File: src/rtl/seg_scan_driver.sv
`default_nettype none
// ============================================================================
// seg_scan_driver
//   Time-multiplexed 7-segment scanner: one active-low anode per slot, with
//   dead time and PWM brightness. SEG_SCAN_LZB_EN enables leading-zero blanking.
//   Revision: 1.0
// ============================================================================
module seg_scan_driver #(
  parameter int NUM_DIGITS  = 8,
  parameter int PRESCALE    = 1024,
  parameter int DEAD_CYCLES = 16,
  parameter int BRIGHT_W    = 4
) (
  input  logic                    clk,
  input  logic                    rst,
  input  logic                    en,
  input  logic [4*NUM_DIGITS-1:0] digits,
  input  logic [NUM_DIGITS-1:0]   dp_mask,
  input  logic [BRIGHT_W-1:0]     brightness,
  output logic [6:0]              seg,
  output logic                    dp,
  output logic [NUM_DIGITS-1:0]   an,
  output logic                    frame_done
);

  localparam int PRE_W = $clog2(PRESCALE);
  localparam int IDX_W = $clog2(NUM_DIGITS);
  localparam logic [PRE_W-1:0] c_pre_last = PRE_W'(PRESCALE - 1);
  localparam logic [PRE_W-1:0] c_dead     = PRE_W'(DEAD_CYCLES);
  localparam logic [IDX_W-1:0] c_idx_last = IDX_W'(NUM_DIGITS - 1);

  logic [PRE_W-1:0]      pre_cnt_q, pre_cnt_d;
  logic [IDX_W-1:0]      idx_q, idx_d;
  logic [3:0]            snap_nib_q, snap_nib_d;
  logic                  snap_dp_q, snap_dp_d;
  logic                  snap_blank_q, snap_blank_d;
  logic [NUM_DIGITS-1:0] an_q, an_d;
  logic [6:0]            seg_q, seg_d;
  logic                  dp_q, dp_d;
  logic                  frame_done_q, frame_done_d;

  logic [3:0]            w_live_nib;
  logic                  w_live_dp;
  logic                  w_live_blank;
  logic [3:0]            w_nib;
  logic                  w_dp;
  logic                  w_blank;
  logic [BRIGHT_W-1:0]   w_pwm;
  logic                  w_on;

  function automatic logic [6:0] hex_to_seg(input logic [3:0] nib);
    case (nib)
      4'h0: hex_to_seg = 7'h40;
      4'h1: hex_to_seg = 7'h79;
      4'h2: hex_to_seg = 7'h24;
      4'h3: hex_to_seg = 7'h30;
      4'h4: hex_to_seg = 7'h19;
      4'h5: hex_to_seg = 7'h12;
      4'h6: hex_to_seg = 7'h02;
      4'h7: hex_to_seg = 7'h78;
      4'h8: hex_to_seg = 7'h00;
      4'h9: hex_to_seg = 7'h10;
      4'hA: hex_to_seg = 7'h08;
      4'hB: hex_to_seg = 7'h03;
      4'hC: hex_to_seg = 7'h46;
      4'hD: hex_to_seg = 7'h21;
      4'hE: hex_to_seg = 7'h06;
      default: hex_to_seg = 7'h0E;
    endcase
  endfunction

  assign w_live_nib = digits[4*idx_q +: 4];
  assign w_live_dp  = dp_mask[idx_q];

`ifdef SEG_SCAN_LZB_EN
  // Walk from the top digit down; a digit is blank only while everything
  // at and above it is zero. Digit 0 is never blanked.
  logic w_hi_zero;
  always_comb begin
    w_hi_zero    = 1'b1;
    w_live_blank = 1'b0;
    for (int i = NUM_DIGITS - 1; i >= 1; i--) begin
      w_hi_zero = w_hi_zero && (digits[4*i +: 4] == 4'h0);
      if (IDX_W'(i) == idx_q) begin
        w_live_blank = w_hi_zero;
      end
    end
  end
`else
  assign w_live_blank = 1'b0;
`endif

  // On the slot's first cycle the snapshot is still being written, so the
  // live value is used directly (matters only when DEAD_CYCLES is 0).
  assign w_nib   = (pre_cnt_q == '0) ? w_live_nib   : snap_nib_q;
  assign w_dp    = (pre_cnt_q == '0) ? w_live_dp    : snap_dp_q;
  assign w_blank = (pre_cnt_q == '0) ? w_live_blank : snap_blank_q;
  assign w_pwm   = pre_cnt_q[BRIGHT_W-1:0];
  assign w_on    = (pre_cnt_q >= c_dead) && ((brightness == '1) || (w_pwm < brightness));

  always_comb begin
    pre_cnt_d    = pre_cnt_q;
    idx_d        = idx_q;
    snap_nib_d   = snap_nib_q;
    snap_dp_d    = snap_dp_q;
    snap_blank_d = snap_blank_q;
    an_d         = '1;
    seg_d        = 7'h7F;
    dp_d         = 1'b1;
    frame_done_d = 1'b0;
    if (en) begin
      if (pre_cnt_q == c_pre_last) begin
        pre_cnt_d = '0;
        if (idx_q == c_idx_last) begin
          idx_d        = '0;
          frame_done_d = 1'b1;
        end else begin
          idx_d = idx_q + 1'b1;
        end
      end else begin
        pre_cnt_d = pre_cnt_q + 1'b1;
      end
      if (pre_cnt_q == '0) begin
        snap_nib_d   = w_live_nib;
        snap_dp_d    = w_live_dp;
        snap_blank_d = w_live_blank;
      end
      if (w_on) begin
        an_d  = ~(NUM_DIGITS'(1) << idx_q);
        seg_d = w_blank ? 7'h7F : hex_to_seg(w_nib);
        dp_d  = ~w_dp;
      end
    end
  end

  always_ff @(posedge clk) begin
    if (rst) begin
      pre_cnt_q    <= '0;
      idx_q        <= '0;
      snap_nib_q   <= 4'h0;
      snap_dp_q    <= 1'b0;
      snap_blank_q <= 1'b0;
      an_q         <= '1;
      seg_q        <= 7'h7F;
      dp_q         <= 1'b1;
      frame_done_q <= 1'b0;
    end else begin
      pre_cnt_q    <= pre_cnt_d;
      idx_q        <= idx_d;
      snap_nib_q   <= snap_nib_d;
      snap_dp_q    <= snap_dp_d;
      snap_blank_q <= snap_blank_d;
      an_q         <= an_d;
      seg_q        <= seg_d;
      dp_q         <= dp_d;
      frame_done_q <= frame_done_d;
    end
  end

  assign an         = an_q;
  assign seg        = seg_q;
  assign dp         = dp_q;
  assign frame_done = frame_done_q;

endmodule
`default_nettype wire

File: config.mk
export PLATFORM = asap7
export DESIGN_NAME = seg_scan_driver
export DESIGN_NICKNAME = d
export VERILOG_FILES = /design/src/rtl/seg_scan_driver.sv
export SDC_FILE = /design/constraint.sdc
export NUM_CORES = 1
export LEC_CHECK = 0
export BUFFER_PORTS_ARGS = -buffer_cell BUFx4_ASAP7_75t_R
export CAP_MARGIN = 20
export CORE_MARGIN = 2
export CORE_UTILIZATION = 54
export CORNER = TC
export DETAILED_ROUTE_END_ITERATION = 12
export PLACE_DENSITY = 0.87
export SLEW_MARGIN = 20
export SYNTH_ARGS = -nofsm -noshare
export SYNTH_HDL_FRONTEND = slang
export SYNTH_SLANG_ARGS = --single-unit
File: constraint.sdc
# times in ps, capacitances in fF
create_clock -name clk -period 440 [get_ports clk]
set_clock_uncertainty 5 [all_clocks]
set_input_delay 22 -clock clk [delete_from_list [all_inputs] [get_ports clk]]
set_output_delay 22 -clock clk [all_outputs]
set_load 1 [all_outputs]
* Word level (Yosys, flattened, before mapping) *
Memory sizes are Yosys's and may differ from the RTL's. A register that Yosys moved wholly into a read port is not among the register bits.
Index checks and enable logic that the tools add are counted.

cells by class
  $add $sub $neg = 2
  magnitude comparators = 3
  eq/ne operators = 3
  shift operators = 2
  multiplexer cells = 8
  bitwise operators = 5
  reduce and logical (&&, ||, !) cells = 7

operator list
  cell                     count
  $shiftx A32 B6 Y4        1
  $add A10 B1 Y10 const B  1
  $eq A10 B10 Y1 const B   1
  $ge A10 B5 Y1 const B    1
  $logic_not A10 Y1        1
  $mux W10                 1
  $not A8 Y8               1
  $shl A1 B3 Y8 const A    1
  $reduce_or A3 Y1         2
  $eq A4 B4 Y1 const B     1
  $lt A3 B4 Y1 const B     1
  $lt A4 B4 Y1             1
  $mux W1                  4
  $mux W4                  1
  $not A1 Y1               4
  $reduce_or A4 Y1         1
  $add A3 B1 Y3 const B    1
  $bmux W1 S3              1
  $eq A3 B3 Y1 const B     1
  $mux W3                  1
  $reduce_and A2 Y1        1
  $logic_and A1 B1 Y1      1
  $logic_or A1 B1 Y1       1

word-level totals
  flip-flop bits (word level) = 29
  memory bits (read-only) = 112
  input port bits = 47
  output and inout bits = 17
  word-level logic and storage cells = 39
  memories = 1

memories
  memory           words  width  read ports  clocked after memory_dff  wr ports  line  source
  (no name shown)  16     7      1           1                         0         52    case (nib)

* Longest topological paths before layout *
  word-level depth = 5
  depth in mapped cells = 9
  gate-level depth less buffers = 7

* Worst setup path before layout *
Ideal clock, no wire load.

  path kind = register to register
  from = register pre_cnt_q[2]
  to = register frame_done_q (netlist: frame_done)
  library setup time = 15.1 ps
  data arrival time = 316.1 ps
  required time = 419.9 ps
  slack = 103.8 ps
  cell stages (with the launch flop) = 7
  path buffers = 0
  period minus slack after synthesis = 336.2 ps
  path through = DFFHQNx1 OR5x1 OR5x1 OR3x1 OR3x1 OR3x1 INVx2

between the ends
  longest elaborated chain between the ends = 3

ends and longest elaborated chain
  item                        line  source
  start, declared             32    logic [PRE_W-1:0] pre_cnt_q, pre_cnt_d;
  start signal, assigned      148   pre_cnt_q <= pre_cnt_d;
  $eq A10 B10 Y1              112   if (pre_cnt_q == c_pre_last) begin
  $not A1 Y1 (no line)        n/a
  $reduce_or A3 Y1 (no line)  n/a
  end signal, assigned        156   frame_done_q <= frame_done_d;
  end, declared               40    logic frame_done_q, frame_done_d;

Every way passes these cells.
A chain may end at the register's enable or synchronous reset.

* Worst setup path after layout *
  from = register idx_q[0]
  to = register seg_q[1] (netlist: seg[1])

between the ends
  longest elaborated chain between the ends = 2

ends and longest elaborated chain
  item                    line  source
  start, declared         33    logic [IDX_W-1:0] idx_q, idx_d;
  start signal, assigned  149   idx_q <= idx_d;
  $shiftx A32 B6 Y4       72    assign w_live_nib = digits[4*idx_q +: 4];
  $mux W4                 n/a
  end, declared           38    logic [6:0] seg_q, seg_d;

Every way passes these cells.

==> results.yml <==
floorplan:
  die-area_sq_um: 134
  fp.dieH_um: 11.6
  core_sq_um: 54.7
  ioPinCount: 64
  num_rows: 27
  initial_core_util: 0.565
  die_x_um: 11.6
clocking:
  h-tree-depth: 2
  clock_sinks: 36
  ctsResizeCount: 0
  clk_latency_ps: 52
  cts_buffers: 5
  clkTransAtPathRegs_ps: 34
  cts_tree: "done"
  cts_buffer_depth: 2
  cts_root_buf: "BUFx2"
setup_path:
  critPathMaxFanout: 13
  critPathArrivalTime_ps: 429
  startpoint_type: "register"
  cp.required_ps: 487
  rr_worst_depth: 7
  criticalPathCategory: "reg2reg"
  endpoint_kind: "register"
sta:
  fin_ws_ps: 57.6
  slew_headroom: 0.632
  finalHoldViolations: 0
  grt_setup_unrepaired: "no"
  period_share: 0.869
  setup_viol_count_final: 0
  slew_viol_final: 0
  max_freq_ghz: 2.62
  setup-tns-final_ps: 0
  worstMarginPinSlew_ps: 118
  period_needed_ps: 382
logic_synthesis:
  yosysUniqueCellTypes: 33
  synthArstFlopShare: 0
  synth_top_cell_area_share: 0.339
  ys_warn_count: 1
  syn_area_per_cell_sq_um: 0.121
  netlist_instances: 255
  yosys-top-cells-area: "DFFHQNx1, AND2x2, NAND2x1"
  netlist_area_sq_um: 30.9
  synth_top_area_cell: "DFFHQNx1"
  synth.net_count: 302
  ys_seq_area_frac: 0.339
  synth-main-ff-cell: "DFFHQNx1"
  ys_ff_latch: 36
hold_path:
  worstHoldPathCells: 3
  min_path_type: "in2reg"
grt:
  grt_pass1_vias: 2295
  grt_pass1_wl_um: 1070
  grt_usage: 0.0596
  grt_max_degree: 18
  overflow: 0
layout:
  layout_commonest_cell: "BUFx4"
  most-common-layout-cells: "BUFx4, DFFHQNx1, INVx1"
  final_net_count: 365
  drive_gt1_frac: 0.445
  antennaDiodeCount: 0
  areaGrowthSynthToFinish_pct: 26.1
placement:
  dp_worst_setup_slack_ps: 61.4
  dp_hpwl_um: 542
  numPortBuffers: 63
  gp_congestion: 0.550
routing:
  wl_um: 656
  dr.pass1.iters: 4
  drtAntennaViolNets: 0
  drt_iter0_drc: 67
  drc: 0
  via_per_inst: 6.41
  dr_total_vias: 2392
  routedWlPerCell_um: 1.76
power_and_ir_drop:
  ir_worst_vdd_mv: 1.70
  leakagePower_nw: 37.4
  p_per_area_mw_per_mm2: 5110
outcome:
  status: "completed"
job:
  max_cap_viol_count: 0
-- flip-flops by register name, summed over array words and instances (netlist names) --
name	cells
frame_done	1
an	8
idx_q	3
snap_nib_q	4
seg	7
dp	1
snap_blank_q	1
snap_dp_q	1
pre_cnt_q	10
-- report_power, final --
part           internal [mW]  switching [mW]  leakage, nW  total [mW]
registers             0.0982         0.00183         7.80       0.100
clock network         0.0201          0.0312        0.614      0.0513
logic                 0.0267          0.0214         29.0      0.0481
total                  0.145          0.0544         37.4       0.200
-- path summary, 6_finish.rpt --
kind / start / to / slack, ps
setup / recovery: idx_q[0] / seg[1] / 58
hold / removal: en / snap_nib_q[3] / 3
setup reg to reg: idx_q[0] / seg[1] / 58
hold reg to reg: snap_blank_q / snap_blank_q / 59
-- per-stage QoR --
step,power [mW],std cells,area [sq um],hold slack (ps),util
after floorplan,0.139,255,30.9,38.2,-
after global placement,0.151,362,38.2,42.6,0.698
after detailed placement,0.152,362,38.2,43.2,0.698
after CTS,0.199,373,39.0,2.61,0.713
after global routing,0.205,373,39.0,0.938,0.713
final,0.200,373,39.0,3.46,0.713
-- worst max-delay path: stages, from the launching register on --
cell	delay (ps)
DFFHQNx1	96
INVx2	32
OA211x2	48
OR4x1	38
AO22x1	57
NOR2x1	37
XNOR2x2	41
AO221x1	28
-- cell type report --
class	count	area, sq um
Tap cell	54	1.57
Inverter	36	1.63
Fill cell	302	15.7
Multi-Input combinational cell	170	17.8
Timing Repair Buffer	69	6.91
Clock buffer	8	0.627
Sequential cell	36	10.5
-- cells in the mapped netlist, types with 2 or more instances --
master    instances
AO21x1           16
NAND2x1          20
OA211x2          14
OR4x1             2
OA22x2            4
XNOR2x2           3
AND2x2           21
XOR2x2            3
AND3x1           14
BUFx2            11
INVx2             2
AOI21x1           2
AO22x1            2
OAI21x1          13
OAI22x1           2
DFFHQNx1         36
OR2x2            15
OR3x1            10
INVx1            33
AOI211x1          4
XNOR2x1           2
OR5x1             2
AO32x1            3
NOR2x1            7
AND4x1            2
AO221x1           5
-- logic make-up after synthesis --
kind of cell / Yosys count / synth area share
XOR/XNOR: 8 / 0.0424
adder cells (fa/ha/maj): 1 / 0.00424
flip-flops: 36 / 0.339
AND/OR/NAND/NOR: 95 / 0.276
buffers and inverters: 49 / 0.0862
AO/OA/AOI/OAI: 66 / 0.252
-- repair_timing --
item | CTS | global route
hold endpoints to repair | 5 | 0
hold buffers | 3 | 0
setup buffers | 0 | 0
-- routing by layer --
metal	vias up	track usage	wire, um	part of all wire
M3	139	0.118	299	0.46
M5	0	0.0270	54	0.082
M4	43	0.0245	59	0.090
M7	-	0	0	0
M1	991	-	-	-
M6	0	0	0	0
M2	1219	0.121	242	0.37
Power figures use the tool's default switching activity.
